<file path="config.mk">
export PLATFORM = ihp-sg13g2
export DESIGN_NAME = fetch_ctrl_flat
export DESIGN_NICKNAME = d
export VERILOG_FILES = /design/src/rtl/fetch_ctrl_if.sv /design/src/rtl/fetch_ctrl.sv /design/src/flat_wrapper.sv
export SDC_FILE = /design/constraint.sdc
export NUM_CORES = 1
export LEC_CHECK = 0
export BUFFER_PORTS_ARGS = -buffer_cell sg13g2_buf_2
export CORE_AREA = 18 18 139 142
export CTS_BUF_LIST = sg13g2_buf_4 sg13g2_buf_8
export DETAILED_ROUTE_END_ITERATION = 6
export DIE_AREA = 0 0 157 160
export PLACE_DENSITY = 0.92
export SLEW_MARGIN = 25
export SYNTH_ARGS = -nofsm -noshare
export SYNTH_HDL_FRONTEND = slang
export SYNTH_SLANG_ARGS = --single-unit
export TNS_END_PERCENT = 30
</file>
<file path="constraint.sdc">
create_clock -name clk -period 2.5 [get_ports clk]
set_input_delay 0.125 -clock clk [delete_from_list [all_inputs] [get_ports clk]]
set_output_delay 0.125 -clock clk [all_outputs]
set_load 0.005 [all_outputs]
</file>
<file path="src/rtl/fetch_ctrl_if.sv">
// -----------------------------------------------------------------------------
// fetch_ctrl_if -- bundle of the fetch controller's request and control signals.
//
// Purpose : groups the fetch controller's inputs and outputs so the pipeline
//           (master) and the controller (slave) connect through one port.
//           The clock and reset are not part of the bundle.
//
// Signals (direction as seen by the slave / fetch_ctrl):
//   stall_req      in   1   load-use hazard: hold PC and IF/ID this cycle
//   br_taken       in   1   resolved taken branch, br_target valid
//   br_target      in  64   branch target address
//   halt_req       in   1   request to stop fetching
//   resume         in   1   leave HALT
//   pc_write       out  1   PC register enable
//   pc_src         out  1   PC mux select: 0 = PC+4, 1 = pc_br
//   pc_br          out 64   registered redirect target
//   ifid_write     out  1   IF/ID register enable
//   ifid_flush     out  1   IF/ID bubble insert
//   fetch_state    out  2   BOOT=0, RUN=1, REDIRECT=2, HALT=3
//   stall_timeout  out  1   sticky stall watchdog flag
//   perf_*         out 32   performance counters (fetch, stall, redirect)
// -----------------------------------------------------------------------------
interface fetch_ctrl_if;
   logic        stall_req;
   logic        br_taken;
   logic [63:0] br_target;
   logic        halt_req;
   logic        resume;
   logic        pc_write;
   logic        pc_src;
   logic [63:0] pc_br;
   logic        ifid_write;
   logic        ifid_flush;
   logic [1:0]  fetch_state;
   logic        stall_timeout;
   logic [31:0] perf_fetch;
   logic [31:0] perf_stall;
   logic [31:0] perf_redirect;

   // Pipeline side: raises requests, consumes the control outputs.
   modport master (
      output stall_req, br_taken, br_target, halt_req, resume,
      input  pc_write, pc_src, pc_br, ifid_write, ifid_flush,
      input  fetch_state, stall_timeout, perf_fetch, perf_stall, perf_redirect
   );

   // Controller side.
   modport slave (
      input  stall_req, br_taken, br_target, halt_req, resume,
      output pc_write, pc_src, pc_br, ifid_write, ifid_flush,
      output fetch_state, stall_timeout, perf_fetch, perf_stall, perf_redirect
   );
endinterface

</file>
<file path="src/rtl/fetch_ctrl.sv">
// -----------------------------------------------------------------------------
// fetch_ctrl -- instruction fetch controller.
//
// Purpose : sequences the PC / IF/ID enables through BOOT, RUN, REDIRECT and
//           HALT. Event priority is br_taken > halt_req > stall_req. A 16-bit
//           stall counter saturating at STALL_LIMIT drives a sticky watchdog.
//
// Parameters:
//   BOOT_CYCLES  (1..15)     cycles the PC is held after reset release
//   STALL_LIMIT  (1..65535)  consecutive stalled RUN cycles that set stall_timeout
//
// Ports:
//   clk     in  rising-edge clock
//   rst     in  asynchronous, active-low reset
//   io_bus  fetch_ctrl_if.slave (requests in, PC/IF-ID control and status out)
//
// Configuration:
//   FETCH_CTRL_PERF_CNT_EN  defined: builds the saturating 32-bit perf counters
//                           (fetch = cycles with pc_write, stall = stalled RUN
//                           cycles, redirect = REDIRECT cycles).
//                           undefined: perf outputs tied to zero.
// -----------------------------------------------------------------------------
module fetch_ctrl #(
   parameter int unsigned BOOT_CYCLES = 2,
   parameter int unsigned STALL_LIMIT = 255
) (
   input  logic        clk,
   input  logic        rst,
   fetch_ctrl_if.slave io_bus
);

   typedef enum logic [1:0] {
      ST_BOOT     = 2'd0,
      ST_RUN      = 2'd1,
      ST_REDIRECT = 2'd2,
      ST_HALT     = 2'd3
   } state_t;

   localparam logic [3:0]  BOOT_LAST = 4'(BOOT_CYCLES - 1);
   localparam logic [15:0] STALL_MAX = 16'(STALL_LIMIT);

   state_t      r_state;
   state_t      w_state_nxt;
   logic [3:0]  r_boot_cnt;
   logic [63:0] r_pc_br;
   logic [15:0] r_stall_cnt;
   logic [15:0] w_stall_cnt_nxt;
   logic        r_stall_timeout;

   logic        w_pc_write;
   logic        w_pc_src;
   logic        w_ifid_write;
   logic        w_ifid_flush;
   logic        w_br_accept;
   logic        w_run_stall;

   // A branch is only taken on board in RUN or REDIRECT; BOOT and HALT drop it.
   assign w_br_accept = io_bus.br_taken &&
                        ((r_state == ST_RUN) || (r_state == ST_REDIRECT));
   assign w_run_stall = (r_state == ST_RUN) && io_bus.stall_req;

   // Counts consecutive stalled RUN cycles; any other cycle restarts it.
   always_comb begin
      w_stall_cnt_nxt = '0;
      if (w_run_stall) begin
         w_stall_cnt_nxt = (r_stall_cnt == STALL_MAX) ? r_stall_cnt
                                                      : r_stall_cnt + 16'd1;
      end
   end

   // Next-state and control outputs.
   always_comb begin
      // NOTE: every output gets a default before the case so no path leaves
      // a signal unassigned, which would otherwise infer a latch.
      w_state_nxt  = r_state;
      w_pc_write   = 1'b0;
      w_pc_src     = 1'b0;
      w_ifid_write = 1'b0;
      w_ifid_flush = 1'b0;

      unique case (r_state)
         ST_BOOT: begin
            w_ifid_flush = 1'b1;
            if (r_boot_cnt == BOOT_LAST) w_state_nxt = ST_RUN;
         end

         ST_RUN: begin
            // Stall gates the enables in the same cycle, even alongside a branch.
            w_pc_write   = !io_bus.stall_req;
            w_ifid_write = !io_bus.stall_req;
            if (io_bus.br_taken)      w_state_nxt = ST_REDIRECT;
            else if (io_bus.halt_req) w_state_nxt = ST_HALT;
         end

         ST_REDIRECT: begin
            // The redirect always commits; stall_req has no say here.
            w_pc_src     = 1'b1;
            w_pc_write   = 1'b1;
            w_ifid_write = 1'b1;
            w_ifid_flush = 1'b1;
            if (io_bus.br_taken)      w_state_nxt = ST_REDIRECT;
            else if (io_bus.halt_req) w_state_nxt = ST_HALT;
            else                      w_state_nxt = ST_RUN;
         end

         ST_HALT: begin
            // A still-asserted halt_req wins over resume.
            if (io_bus.resume && !io_bus.halt_req) w_state_nxt = ST_RUN;
         end

         default: w_state_nxt = ST_BOOT;
      endcase
   end

   // NOTE: the reset branch sits in the sensitivity list (negedge rst) so the
   // controller drops back to BOOT immediately, without waiting for a clock.
   always_ff @(posedge clk or negedge rst) begin
      if (!rst) begin
         r_state         <= ST_BOOT;
         r_boot_cnt      <= '0;
         r_pc_br         <= '0;
         r_stall_cnt     <= '0;
         r_stall_timeout <= 1'b0;
      end else begin
         // NOTE: sequential state uses non-blocking assignments so every
         // register samples pre-edge values, independent of statement order.
         r_state     <= w_state_nxt;
         r_stall_cnt <= w_stall_cnt_nxt;
         // BOOT is only entered from reset, so the counter cannot wrap.
         if (r_state == ST_BOOT)              r_boot_cnt      <= r_boot_cnt + 4'd1;
         if (w_br_accept)                     r_pc_br         <= io_bus.br_target;
         if (w_stall_cnt_nxt == STALL_MAX)    r_stall_timeout <= 1'b1;
      end
   end

   assign io_bus.pc_write      = w_pc_write;
   assign io_bus.pc_src        = w_pc_src;
   assign io_bus.ifid_write    = w_ifid_write;
   assign io_bus.ifid_flush    = w_ifid_flush;
   assign io_bus.pc_br         = r_pc_br;
   assign io_bus.fetch_state   = r_state;
   assign io_bus.stall_timeout = r_stall_timeout;

`ifdef FETCH_CTRL_PERF_CNT_EN
   logic [31:0] r_perf_fetch;
   logic [31:0] r_perf_stall;
   logic [31:0] r_perf_redirect;

   // Saturating event counters: they stick at all-ones instead of wrapping.
   always_ff @(posedge clk or negedge rst) begin
      if (!rst) begin
         r_perf_fetch    <= '0;
         r_perf_stall    <= '0;
         r_perf_redirect <= '0;
      end else begin
         if (w_pc_write && (r_perf_fetch != '1))
            r_perf_fetch <= r_perf_fetch + 32'd1;
         if (w_run_stall && (r_perf_stall != '1))
            r_perf_stall <= r_perf_stall + 32'd1;
         if ((r_state == ST_REDIRECT) && (r_perf_redirect != '1))
            r_perf_redirect <= r_perf_redirect + 32'd1;
      end
   end

   assign io_bus.perf_fetch    = r_perf_fetch;
   assign io_bus.perf_stall    = r_perf_stall;
   assign io_bus.perf_redirect = r_perf_redirect;
`else
   assign io_bus.perf_fetch    = '0;
   assign io_bus.perf_stall    = '0;
   assign io_bus.perf_redirect = '0;
`endif

endmodule

</file>
<file path="src/flat_wrapper.sv">
// flat-port wrapper written by rule: the top's interface ports become plain ports
module fetch_ctrl_flat 
#(
   parameter int unsigned BOOT_CYCLES = 2,
   parameter int unsigned STALL_LIMIT = 255
)
  (clk, rst, io_bus_stall_req, io_bus_br_taken, io_bus_br_target, io_bus_halt_req, io_bus_resume, io_bus_pc_write, io_bus_pc_src, io_bus_pc_br, io_bus_ifid_write, io_bus_ifid_flush, io_bus_fetch_state, io_bus_stall_timeout, io_bus_perf_fetch, io_bus_perf_stall, io_bus_perf_redirect);
  fetch_ctrl_if io_bus_i ();
  input  logic clk;
  input  logic rst;
  input wire logic [$bits(io_bus_i.stall_req)-1:0] io_bus_stall_req;
  input wire logic [$bits(io_bus_i.br_taken)-1:0] io_bus_br_taken;
  input wire logic [$bits(io_bus_i.br_target)-1:0] io_bus_br_target;
  input wire logic [$bits(io_bus_i.halt_req)-1:0] io_bus_halt_req;
  input wire logic [$bits(io_bus_i.resume)-1:0] io_bus_resume;
  output wire logic [$bits(io_bus_i.pc_write)-1:0] io_bus_pc_write;
  output wire logic [$bits(io_bus_i.pc_src)-1:0] io_bus_pc_src;
  output wire logic [$bits(io_bus_i.pc_br)-1:0] io_bus_pc_br;
  output wire logic [$bits(io_bus_i.ifid_write)-1:0] io_bus_ifid_write;
  output wire logic [$bits(io_bus_i.ifid_flush)-1:0] io_bus_ifid_flush;
  output wire logic [$bits(io_bus_i.fetch_state)-1:0] io_bus_fetch_state;
  output wire logic [$bits(io_bus_i.stall_timeout)-1:0] io_bus_stall_timeout;
  output wire logic [$bits(io_bus_i.perf_fetch)-1:0] io_bus_perf_fetch;
  output wire logic [$bits(io_bus_i.perf_stall)-1:0] io_bus_perf_stall;
  output wire logic [$bits(io_bus_i.perf_redirect)-1:0] io_bus_perf_redirect;
  assign io_bus_i.stall_req = io_bus_stall_req;
  assign io_bus_i.br_taken = io_bus_br_taken;
  assign io_bus_i.br_target = io_bus_br_target;
  assign io_bus_i.halt_req = io_bus_halt_req;
  assign io_bus_i.resume = io_bus_resume;
  assign io_bus_pc_write = io_bus_i.pc_write;
  assign io_bus_pc_src = io_bus_i.pc_src;
  assign io_bus_pc_br = io_bus_i.pc_br;
  assign io_bus_ifid_write = io_bus_i.ifid_write;
  assign io_bus_ifid_flush = io_bus_i.ifid_flush;
  assign io_bus_fetch_state = io_bus_i.fetch_state;
  assign io_bus_stall_timeout = io_bus_i.stall_timeout;
  assign io_bus_perf_fetch = io_bus_i.perf_fetch;
  assign io_bus_perf_stall = io_bus_i.perf_stall;
  assign io_bus_perf_redirect = io_bus_i.perf_redirect;
  fetch_ctrl #(.BOOT_CYCLES(BOOT_CYCLES), .STALL_LIMIT(STALL_LIMIT)) u_core (.clk(clk), .rst(rst), .io_bus(io_bus_i));
endmodule
</file>
Yosys cells after proc, flatten, opt, wreduce, memory -nomap -nowiden
Index checks and enable logic that the tools add are counted.
{"block": "totals", "register_bits": 87, "out_inout_bits": 167, "wordCells": 37}
{"block": "classes", "addsub": 2, "n_eq_ne": 9, "muxes": 12, "n_reduce_logical": 9}
{"op": "16-bit by 8-bit equality test with 1-bit output (second input constant)", "count": 2}
{"op": "16-bit two-way mux", "count": 2}
{"op": "16-bit by 1-bit adder with 16-bit output (second input constant)", "count": 1}
{"op": "2-bit two-way mux", "count": 6}
{"op": "2-bit case mux with 4 select lines", "count": 1}
{"op": "4-bit by 1-bit adder with 4-bit output (second input constant)", "count": 1}
{"op": "2-bit equality test (second input constant)", "count": 2}
{"op": "4-bit by 1-bit equality test with 1-bit output (second input constant)", "count": 1}
{"op": "2-bit by 1-bit != test with 1-bit output (second input constant)", "count": 2}
{"op": "1-bit logical AND", "count": 3}
{"op": "3-bit != test (second input constant)", "count": 1}
{"op": "3-bit AND reduction", "count": 1}
{"op": "2-bit by 1-bit equality test with 1-bit output (second input constant)", "count": 1}
{"op": "1-bit zero test", "count": 2}
{"op": "2-bit zero test", "count": 1}
{"op": "1-bit two-way mux", "count": 2}
{"op": "1-bit case mux with 2 select lines", "count": 1}
{"op": "2-bit OR reduction", "count": 1}
{"op": "1-bit logical OR", "count": 1}

Logic depth before layout (Yosys ltp)
Gate-level depths: netlist of run 1.
{"block": "logic_depth", "word_depth": 4, "ltp_mapped": 7, "mapped_depth_nobuf": 5}

Least setup slack after synthesis of run 1
No wires, ideal clock.
{"block": "synth_timing", "kind": "register to register", "start": "reg u_core.r_stall_cnt[0]", "end": "reg u_core.r_stall_timeout, in the netlist u_core.io_bus.stall_timeout", "setup_ns": 0.117, "arrival_ns": 0.974, "path_slack_ns": 1.409, "stages_incl_launch_ff": 7, "n_path_buf": 1, "period_less_slack_ns": 1.091, "cell_sequence": "dfrbpq_1 > and4_1 > buf_8 > and4_1 > nand3_1 > a22oi_1 > a21o_1"}
{"block": "synth_via", "elab_chain_len": 4, "word_cells_on_any_way": 5, "cone_classes": "add/sub: 1; eq/ne: 2; mux: 2"}
{"element": "start, declared", "line_no": "fetch_ctrl.sv:46", "rtl": "logic [15:0] r_stall_cnt;"}
{"element": "start signal, assigned", "line_no": "fetch_ctrl.sv:128", "rtl": "r_stall_cnt <= w_stall_cnt_nxt;"}
{"element": "16-bit by 1-bit adder with 16-bit output / 16-bit by 8-bit equality test with 1-bit output (equally long branches)", "line_no": "fetch_ctrl.sv:67, fetch_ctrl.sv:66"}
{"element": "16-bit two-way mux *", "line_no": "fetch_ctrl.sv:66", "rtl": "w_stall_cnt_nxt = (r_stall_cnt == STALL_MAX) ? r_stall_cnt"}
{"element": "16-bit two-way mux *", "line_no": "fetch_ctrl.sv:65", "rtl": "if (w_run_stall) begin"}
{"element": "16-bit by 8-bit equality test with 1-bit output *", "line_no": "fetch_ctrl.sv:132", "rtl": "if (w_stall_cnt_nxt == STALL_MAX) r_stall_timeout <= 1'b1;"}
{"element": "end signal, assigned", "line_no": "fetch_ctrl.sv:123", "rtl": "r_stall_timeout <= 1'b0;"}
{"element": "end signal, assigned", "line_no": "fetch_ctrl.sv:132"}
{"element": "end, declared", "line_no": "fetch_ctrl.sv:48", "rtl": "logic r_stall_timeout;"}
Mark *: on every way between the ends. The rest lies on a longest branch, timed or not.
A chain may end at the register's enable or synchronous reset.

Worst setup path after layout of run 1
{"block": "layout_timing", "start": "reg u_core.r_state[1], in the netlist u_core.io_bus.fetch_state[1]", "end": "reg u_core.r_pc_br[0], in the netlist u_core.io_bus.pc_br[0]"}
{"block": "layout_via", "elab_chain_len": 3, "word_cells_on_any_way": 4, "cone_classes": "eq/ne: 2; reduce/logical: 2"}
{"element": "start, declared", "line_no": "fetch_ctrl.sv:42", "rtl": "state_t r_state;"}
{"element": "start signal, assigned", "line_no": "fetch_ctrl.sv:127", "rtl": "r_state <= w_state_nxt;"}
{"element": "2-bit by 1-bit equality test with 1-bit output / 2-bit equality test (equally long branches)", "line_no": "fetch_ctrl.sv:59", "rtl": "((r_state == ST_RUN) || (r_state == ST_REDIRECT));"}
{"element": "1-bit logical OR *", "line_no": "fetch_ctrl.sv:59"}
{"element": "1-bit logical AND *", "line_no": "fetch_ctrl.sv:58", "rtl": "assign w_br_accept = io_bus.br_taken &&"}
{"element": "end signal, assigned", "line_no": "fetch_ctrl.sv:131", "rtl": "if (w_br_accept) r_pc_br <= io_bus.br_target;"}
{"element": "end, declared", "line_no": "fetch_ctrl.sv:45", "rtl": "logic [63:0] r_pc_br;"}
Marked as above.

==> results of run 1 <==
layout by cell type, fill, tap and decap left out, drive strengths merged:
cell type	synthesis	final
a21oi	11	11
nor4	4	4
nor2	12	12
a22oi	4	4
or2	1	1
dfrbpq	87	87
inv	5	14
nor3	1	1
and4	4	4
tielo	1	96
nand4	7	7
mux2	64	64
xor2	8	8
and3	2	2
o21ai	3	3
a21o	3	3
nor2b	3	3
and2	4	4
nand3	8	8
buf	108	184
xnor2	9	9
dlygate4sd3	0	67
nand2	4	4
cells by family (layout without fill, tap and decap cells):
group / after synthesis / after routing / share of synthesized area (%)
buffers and inverters: 113 / 265 / 12.3
DFF: 87 / 87 / 58.7
muxes: 64 / 64 / 16.0
and+or+nand+nor: 50 / 50 / 6.67
AOI/OAI and AO/OA: 21 / 21 / 2.87
xor gates and xnor gates: 17 / 17 / 3.40
other: 1 / 96 / 0.0999
critical path, stage by stage, from the launching register on:
cell      delay [ns]
dfrbpq_1        0.22
inv_1           0.08
nor2_1          0.09
o21ai_1         0.45
buf_1           0.24
buf_1           0.18
mux2_1          0.22
power groups by stage:
stage	clock network (W)	logic [W]	registers, W
floorplan	0	0.000625	0.00285
global placement	0	0.00114	0.00288
detailed placement	0	0.00118	0.00290
CTS	0.000864	0.00124	0.00289
global route	0.000926	0.00137	0.00295
finish	0.000846	0.00127	0.00289
registers in the layout (all words and copies together), names as in the netlist:
register / cells
u_core.io_bus.stall_timeout: 1
u_core.io_bus.fetch_state: 2
u_core.r_stall_cnt: 16
u_core.io_bus.pc_br: 64
u_core.r_boot_cnt: 4
worst min path at each step:
stage | end | slack, ns | cells past startpoint
finish | u_core.io_bus.pc_br[15] | 0.05 | 1
global route | u_core.io_bus.pc_br[15] | 0.03 | 1
CTS | u_core.io_bus.pc_br[55] | 0.04 | 1
detailed placement | u_core.io_bus.stall_timeout | 0.28 | 1
global placement | u_core.r_boot_cnt[3] | 0.27 | 1
floorplan | u_core.io_bus.fetch_state[0] | 0.20 | 1
Yosys cell counts (4+ instances only):
master and instances:
mux2_1 64, a22oi_1 4, dfrbpq_1 87, a21oi_1 11
buf_1 98, xnor2_1 9, and4_1 4, nand4_1 7
nor2_1 12, inv_1 5, nand2_1 4, buf_4 7
xor2_1 8, nand3_1 8, and2_1 4
layer usage:
metal   wire length (um)  up-vias  global-route usage, %  part of all wire, %
Metal1                 -     1558                      -                    -
Metal2             10800     1428                   26.9                   59
Metal3              6640       83                   12.9                   37
Metal4               737        0                  0.142                  4.1
Metal5                 0        -                      0                    0
metrics by stage:
step / hold WS [ns] / total power [W] / util (%) / setup slack [ns]
after floorplan: 0.204 / 0.00348 / - / 1.41
after global placement: 0.270 / 0.00402 / 58.8 / 1.04
after detailed placement: 0.280 / 0.00408 / 58.8 / 0.883
after CTS: 0.0388 / 0.00499 / 69.3 / 0.884
after global routing: 0.0267 / 0.00524 / 69.3 / 0.770
final: 0.0486 / 0.00500 / 69.3 / 0.914
layout make-up:
class                      count  area [um2]  share of cell area [%]
clock buffer                  17         392                    3.88
clock inverter                 9        49.0                   0.485
inverter                       5        27.2                   0.270
multi-input combinational    152        2100                    20.8
sequential                    87        4260                    42.2
tie                           96         697                    6.90
timing repair buffer         234        2570                    25.4
==> flow_summary.ini, run 1 <==
[outcome]
run_status = complete, but fails checks
violations = max-fanout violations

[detailed_routing]
first_pass_iters = 4
vias = 3069
drc = 0
post_drt_wl_per_cell_um = 30.2
drtIter0Drc = 197
vias_per_cell = 5.12
drtAntennaViolNets = 0
wl_um = 18100

[setup_path]
reg2reg_from = u_core.io_bus.fetch_state[1]
worstPathArrival_ns = 1.79
start_kind = register
path_max_fanout = 8
rr_worst_depth = 6
cp-endpoint = u_core.io_bus.pc_br[0]
startpoint = u_core.io_bus.fetch_state[1]
r2r_end = u_core.io_bus.pc_br[0]
rrSetupSlack_ns = 0.91
path_class = reg2reg
required_ns = 2.71
end_kind = register

[cells_and_area]
stdcell_count = 600
nets = 663
fill_cells = 635
antennaDiodeCount = 0
finalInstanceArea_um2 = 10100
syn2layout_area_growth_pct = 39.0
drive_above_1_share_pct = 27.3

[yosys]
synth_cell_types = 27
synth_top_area_cell = dfrbpq_1
synth-seq-cells = 87
synthTopCellsByArea = dfrbpq_1, mux2_1, buf_1
netlist.area_leader.share_pct = 58.7
syn_area_per_cell_um2 = 20.6
ys_warn_count = 1
synth_flop_cell = dfrbpq_1
ys_seq_area_share_pct = 58.7
syn_area_um2 = 7270
syn-instance-count = 353

[place]
hpwl_um = 12900
place_inst = 507
port_buffers = 140
placed_cell_area_um2 = 8560
place_congestion = 0.605

[grt]
grt_pass1_wl_um = 26300
grt_pass1_vias = 3221
grt_start_max_net_pins = 17
antenna_found_initial = 0
grt.overflow.total = 0
track_usage_pct = 9.63

[floorplanning]
dieHeight_um = 160
core_um2 = 14600
floorplan.initialDensity_pct = 49.9
num_rows = 32
die_w_um = 157
dieArea_um2 = 25100
taps = 0
io_pins = 237

[timing]
rsz0062_at_grt = no
slew_viol_final = 0
finalClockSkew_ns = 0.00599
finalSetupTns_ns = 0
worst_slew_pin_slew_ns = 0.537
fin_crit_sh_pct = 63.4
setup_viol = 0
drv_fanout = 1
slew_headroom_pct = 78.6
hold_violations = 0
fmaxAchievable_ghz = 0.631
period_minus_slack_ns = 1.59

[clock_network]
clock-sinks = 87
clk_pin_slew_ns = 0.04
cts_hold_buffers = 67
insertion_delay_ns = 0.33
cts_setup_buffers = 0
clock_tree.buffer_depth = 2
cts_root_buffer = buf_4
h-tree-depth = 4
cts-buffers-inserted = 17
cts_resized = 0
tritoncts = done

[power_and_ir_drop]
p_int_w = 0.00394
pwr_density_cell_nw_per_um2 = 496
p_sw_share_pct = 21.3
p_sw_w = 0.00106
comb_power_share_pct = 25.3
power_leakage_nw = 367
clkPwrFrac_pct = 16.9
seq_power_share_pct = 57.8
irDropWorstVdd_mv = 4.30

[min_path]
hold_class = in2async

[flow_run]
max_cap_viol_count = 0
No activity file was read; power rests on OpenSTA's default activity.
==> inputs of run 2 (changes only) <==
CORE_AREA = 18 18 149 152   (was 18 18 139 142)
DIE_AREA = 0 0 167 170   (was 0 0 157 160)
PLACE_DENSITY = 0.84   (was 0.92)
clock period = 1.4 ns   (was 2.5 ns; I/O delays follow)
==> flow_summary.ini, run 2 (synthesis gave the netlist of run 1 again) <==
[floorplanning]
dieHeight_um = 170
dieArea_um2 = 28400
taps = 0
num_rows = 35
die_w_um = 167
floorplan.initialDensity_pct = 42.1
core_um2 = 17300
io_pins = 237

[cells_and_area]
drive_above_1_share_pct = 26.8
syn2layout_area_growth_pct = 40.3
nets = 672
stdcell_count = 609
largest_reg_flops = 64
final_cell_mix = buf_2, tielo, dfrbpq_1, dlygate4sd3_1, mux2_1
final_common_cell = buf_2
antennaDiodeCount = 0

[timing]
finalClockSkew_ns = 0.00181
slew_headroom_pct = 90.7
drv_fanout = 1
period_minus_slack_ns = 1.28
fmaxAchievable_ghz = 0.784
slew_viol_final = 0
worst_slew_pin_slew_ns = 0.233
setup_viol = 0
rsz0062_at_grt = no
finalSetupTns_ns = 0
hold_violations = 0
fin_crit_sh_pct = 91.1

[grt]
grt_pass1_wl_um = 25400
track_usage_pct = 8.14
grt_start_max_net_pins = 17
grt.overflow.total = 0
antenna_found_initial = 0
grt_pass1_vias = 3229

[setup_path]
required_ns = 1.61
reg2reg_from = u_core.io_bus.fetch_state[0]
rr_worst_depth = 5
crit_chain = nor2_1 > o21ai_1 > buf_2 > buf_1 > mux2_1
path_max_fanout = 8
path_class = reg2reg
crit_buf_inv = 2
rrSetupSlack_ns = 0.12
slowest_stage = dfrbpq_1
worstPathArrival_ns = 1.48
start_kind = register
r2r_end = u_core.io_bus.pc_br[34]
cp_top_family = buffers and inverters
cpPeakStageDelay_ns = 0.26
end_kind = register

[clock_network]
tritoncts = done
clk_pin_slew_ns = 0.03
cts-buffers-inserted = 17
h-tree-depth = 4
insertion_delay_ns = 0.33
clock-sinks = 87
clock_tree.buffer_depth = 2
cts_root_buffer = buf_4
cts_setup_buffers = 0

[detailed_routing]
post_drt_wl_per_cell_um = 28.6
first_pass_iters = 4
drtAntennaViolNets = 0
wl_um = 17400
vias_per_cell = 4.91
wirelength_metal2_um = 9850
drc = 0
drtIter0Drc = 112
metal3_length_um = 7070
vias = 2993
route.metal4.wl_um = 487

[min_path]
min_from = io_bus_resume
holdPathStages = 4
hold_class = in2reg
hold_path_end = u_core.io_bus.fetch_state[1]

[flow_run]
max_cap_viol_count = 0

[power_and_ir_drop]
pwr_density_cell_nw_per_um2 = 873
power_leakage_nw = 532
irDropWorstVdd_mv = 7.82

[place]
place_inst = 515
place_congestion = 0.604
port_buffers = 140
hpwl_um = 12600

[outcome]
run_status = complete, but fails checks
violations = max-fanout violations
## run 2: metal layers
metal,track usage (%),part of all wire (%)
Metal2,21.9,57
Metal3,11.8,41
Metal4,0.229,2.8
Metal5,0,0
## run 2: what timing repair did
action | CTS | global route
hold endpoints to repair | 69 | 0
hold buffers | 68 | 0
gates resized for setup | 0 | 0
## run 2: metrics by stage
stage	hold WS, ns	util (%)	power [W]	instance area [um2]	setup slack [ns]
floorplan	0.149	-	0.00621	7960	0.309
global placement	0.252	50.1	0.00723	8650	0.183
detailed placement	0.253	50.1	0.00731	8650	0.119
CTS	0.0388	59.0	0.00894	10200	0.108
global route	0.0570	59.0	0.00934	10200	0.00942
finish	0.0553	59.0	0.00890	10200	0.124
## run 2: worst max path at each step
stage	start	to	slack, ns	cells after the start
2_1_floorplan	u_core.r_stall_cnt[0]	u_core.io_bus.stall_timeout	0.31	6
3_3_place_gp	u_core.io_bus.fetch_state[0]	u_core.io_bus.pc_br[35]	0.18	5
3_5_place_dp	u_core.io_bus.fetch_state[0]	u_core.io_bus.pc_br[34]	0.12	5
4_1_cts	u_core.io_bus.fetch_state[0]	u_core.io_bus.pc_br[34]	0.11	5
5_1_grt	u_core.io_bus.fetch_state[0]	u_core.io_bus.pc_br[34]	0.009	5
6_report	u_core.io_bus.fetch_state[0]	u_core.io_bus.pc_br[34]	0.12	5
## run 2: where the power goes
group | total [W] | internal [W] | switching (W)
registers | 0.00513 | 0.00475 | 0.000380
logic | 0.00228 | 0.00144 | 0.000843
clock network | 0.00149 | 0.000879 | 0.000614
## run 2: area by class of cell
type | count | area [um2]
flip-flops and latches | 87 | 4260
multi-input cells | 152 | 2100
fillers | 835 | 7070
tie cells | 96 | 697
repair buffers | 243 | 2670
inverters | 5 | 27.2
clock inverters | 9 | 49.0
clock buffers | 17 | 392
## run 2: worst min-delay path, cell delays in order
cell     delay, ns
buf_2         0.06
nand3_1       0.09
o21ai_1       0.06
a22oi_1       0.07
==> inputs of run 3 (changes only) <==
BUFFER_PORTS_ARGS = unset   (was -buffer_cell sg13g2_buf_2)
CORE_AREA = 18 18 138 141   (was 18 18 149 152)
DIE_AREA = 0 0 156 159   (was 0 0 167 170)
DONT_BUFFER_PORTS = 1   (was unset)
PLACE_DENSITY = 0.72   (was 0.84)
==> flow_summary.ini, run 3 (synthesis gave the netlist of run 1 again) <==
[outcome]
run_status = complete, but fails checks
violations = negative hold slack, max-fanout violations

[floorplanning]
floorplan.initialDensity_pct = 50.3
num_rows = 32
core_um2 = 14500
taps = 0
dieHeight_um = 159
dieArea_um2 = 24800
die_w_um = 156
io_pins = 237

[cells_and_area]
fill_cells = 675
drive_above_1_share_pct = 5.51
finalInstanceArea_um2 = 8840
antennaDiodeCount = 0
final_common_cell = tielo
syn2layout_area_growth_pct = 21.7
largest_reg_flops = 64
final_cell_mix = tielo, dfrbpq_1, dlygate4sd3_1, mux2_1, buf_8
nets = 517

[setup_path]
worstPathArrival_ns = 1.46
path_class = reg2reg
path_max_fanout = 8
start_kind = register
required_ns = 1.61
cp-endpoint = u_core.io_bus.pc_br[21]
end_kind = register
r2r_end = u_core.io_bus.pc_br[21]
rr_worst_depth = 6
rrSetupSlack_ns = 0.15
reg2reg_from = u_core.io_bus.fetch_state[0]
startpoint = u_core.io_bus.fetch_state[0]

[place]
place_congestion = 0.595
hpwl_um = 10900
port_buffers = 0
placed_cell_area_um2 = 7290

[timing]
slew_headroom_pct = 91.1
whs_ns = -0.158
finalClockSkew_ns = 0.00370
setup_viol = 0
hold_violations = 87
worst_slew_pin_slew_ns = 0.222
fin_crit_sh_pct = 89.4
fmaxAchievable_ghz = 0.799
drv_fanout = 1
period_minus_slack_ns = 1.25
rsz0062_at_grt = no
finalSetupTns_ns = 0
slew_viol_final = 0

[clock_network]
cts-buffers-inserted = 17
cts_resized = 0
cts_root_buffer = buf_4
cts_hold_buffers = 68
cts_setup_buffers = 0
tritoncts = done
clock-sinks = 87
insertion_delay_ns = 0.33
clock_tree.buffer_depth = 2
clk_pin_slew_ns = 0.03
h-tree-depth = 4

[grt]
track_usage_pct = 8.22
grt.overflow.total = 0
grt_pass1_vias = 2591
antenna_found_initial = 0
grt_start_max_net_pins = 88
grt_pass1_wl_um = 21900

[detailed_routing]
wl_um = 15400
vias = 2454
first_pass_iters = 4
post_drt_wl_per_cell_um = 33.8
drtIter0Drc = 119
vias_per_cell = 5.41
drtAntennaViolNets = 0
drc = 0

[power_and_ir_drop]
comb_power_share_pct = 17.1
clkPwrFrac_pct = 18.2
pwr_density_cell_nw_per_um2 = 933
seq_power_share_pct = 64.7
irDropWorstVdd_mv = 10.8
power_leakage_nw = 423
p_int_w = 0.00658
p_sw_share_pct = 20.2
p_sw_w = 0.00166

[flow_run]
max_cap_viol_count = 0

[min_path]
hold_class = in2async
==> run 3: power groups by stage <==
| stage | Sequential (W) | Combinational (W) | Clock (W) |
|---|---|---|---|
| 2_1_floorplan | 0.00510 | 0.00112 | 0 |
| 3_3_place_gp | 0.00538 | 0.00121 | 0 |
| 3_5_place_dp | 0.00535 | 0.00127 | 0 |
| 4_1_cts | 0.00535 | 0.00138 | 0.00154 |
| 5_1_grt | 0.00543 | 0.00152 | 0.00163 |
| 6_report | 0.00533 | 0.00141 | 0.00150 |
==> run 3: how the worst min path moves through the flow <==
stage / to / slack [ns]
floorplan: u_core.io_bus.fetch_state[0] / 0.15
global placement: u_core.io_bus.fetch_state[0] / 0.16
detailed placement: u_core.io_bus.fetch_state[0] / 0.16
CTS: u_core.io_bus.pc_br[56] / -0.15
global route: u_core.io_bus.pc_br[56] / -0.17
finish: u_core.io_bus.pc_br[56] / -0.16
==> run 3: per-layer routing <==
layer	global-route usage, %	wire, um	part of all wire [%]	vias to the layer above
Metal1	-	-	-	1268
Metal2	22.6	9400	61	1153
Metal3	11.3	5760	37	31
Metal4	0.144	199	1.3	2
Metal5	0	6	0.039	-
==> run 3: per-stage QoR <==
| stage | hold WS [ns] | total power (W) | instances | utilization, % | setup WS [ns] |
|---|---|---|---|---|---|
| global route | -0.170 | 0.00859 | 454 | 61.2 | 0.0738 |
| CTS | -0.155 | 0.00827 | 454 | 61.2 | 0.151 |
| finish | -0.158 | 0.00825 | 454 | 61.2 | 0.149 |
| global placement | 0.162 | 0.00659 | 360 | 50.4 | 0.197 |
| detailed placement | 0.164 | 0.00663 | 360 | 50.4 | 0.173 |
| floorplan | 0.149 | 0.00621 | 448 | - | 0.309 |
==> run 3: worst max-delay path: stages (launching register included) <==
cell	delay [ns]
dfrbpq_1	0.26
nor2b_1	0.20
o21ai_1	0.13
buf_8	0.11
buf_8	0.09
buf_1	0.17
mux2_1	0.17
==> run 3: area by class of cell <==
cell class                      count  area, um2  share of cell area (%)
Timing Repair Buffer               88       1320                    14.9
Clock buffer                       17        392                    4.43
Tie cell                           96        697                    7.88
Inverter                            5       27.2                   0.308
Clock inverter                      9       49.0                   0.554
Sequential cell                    87       4260                    48.2
Multi-Input combinational cell    152       2100                    23.8
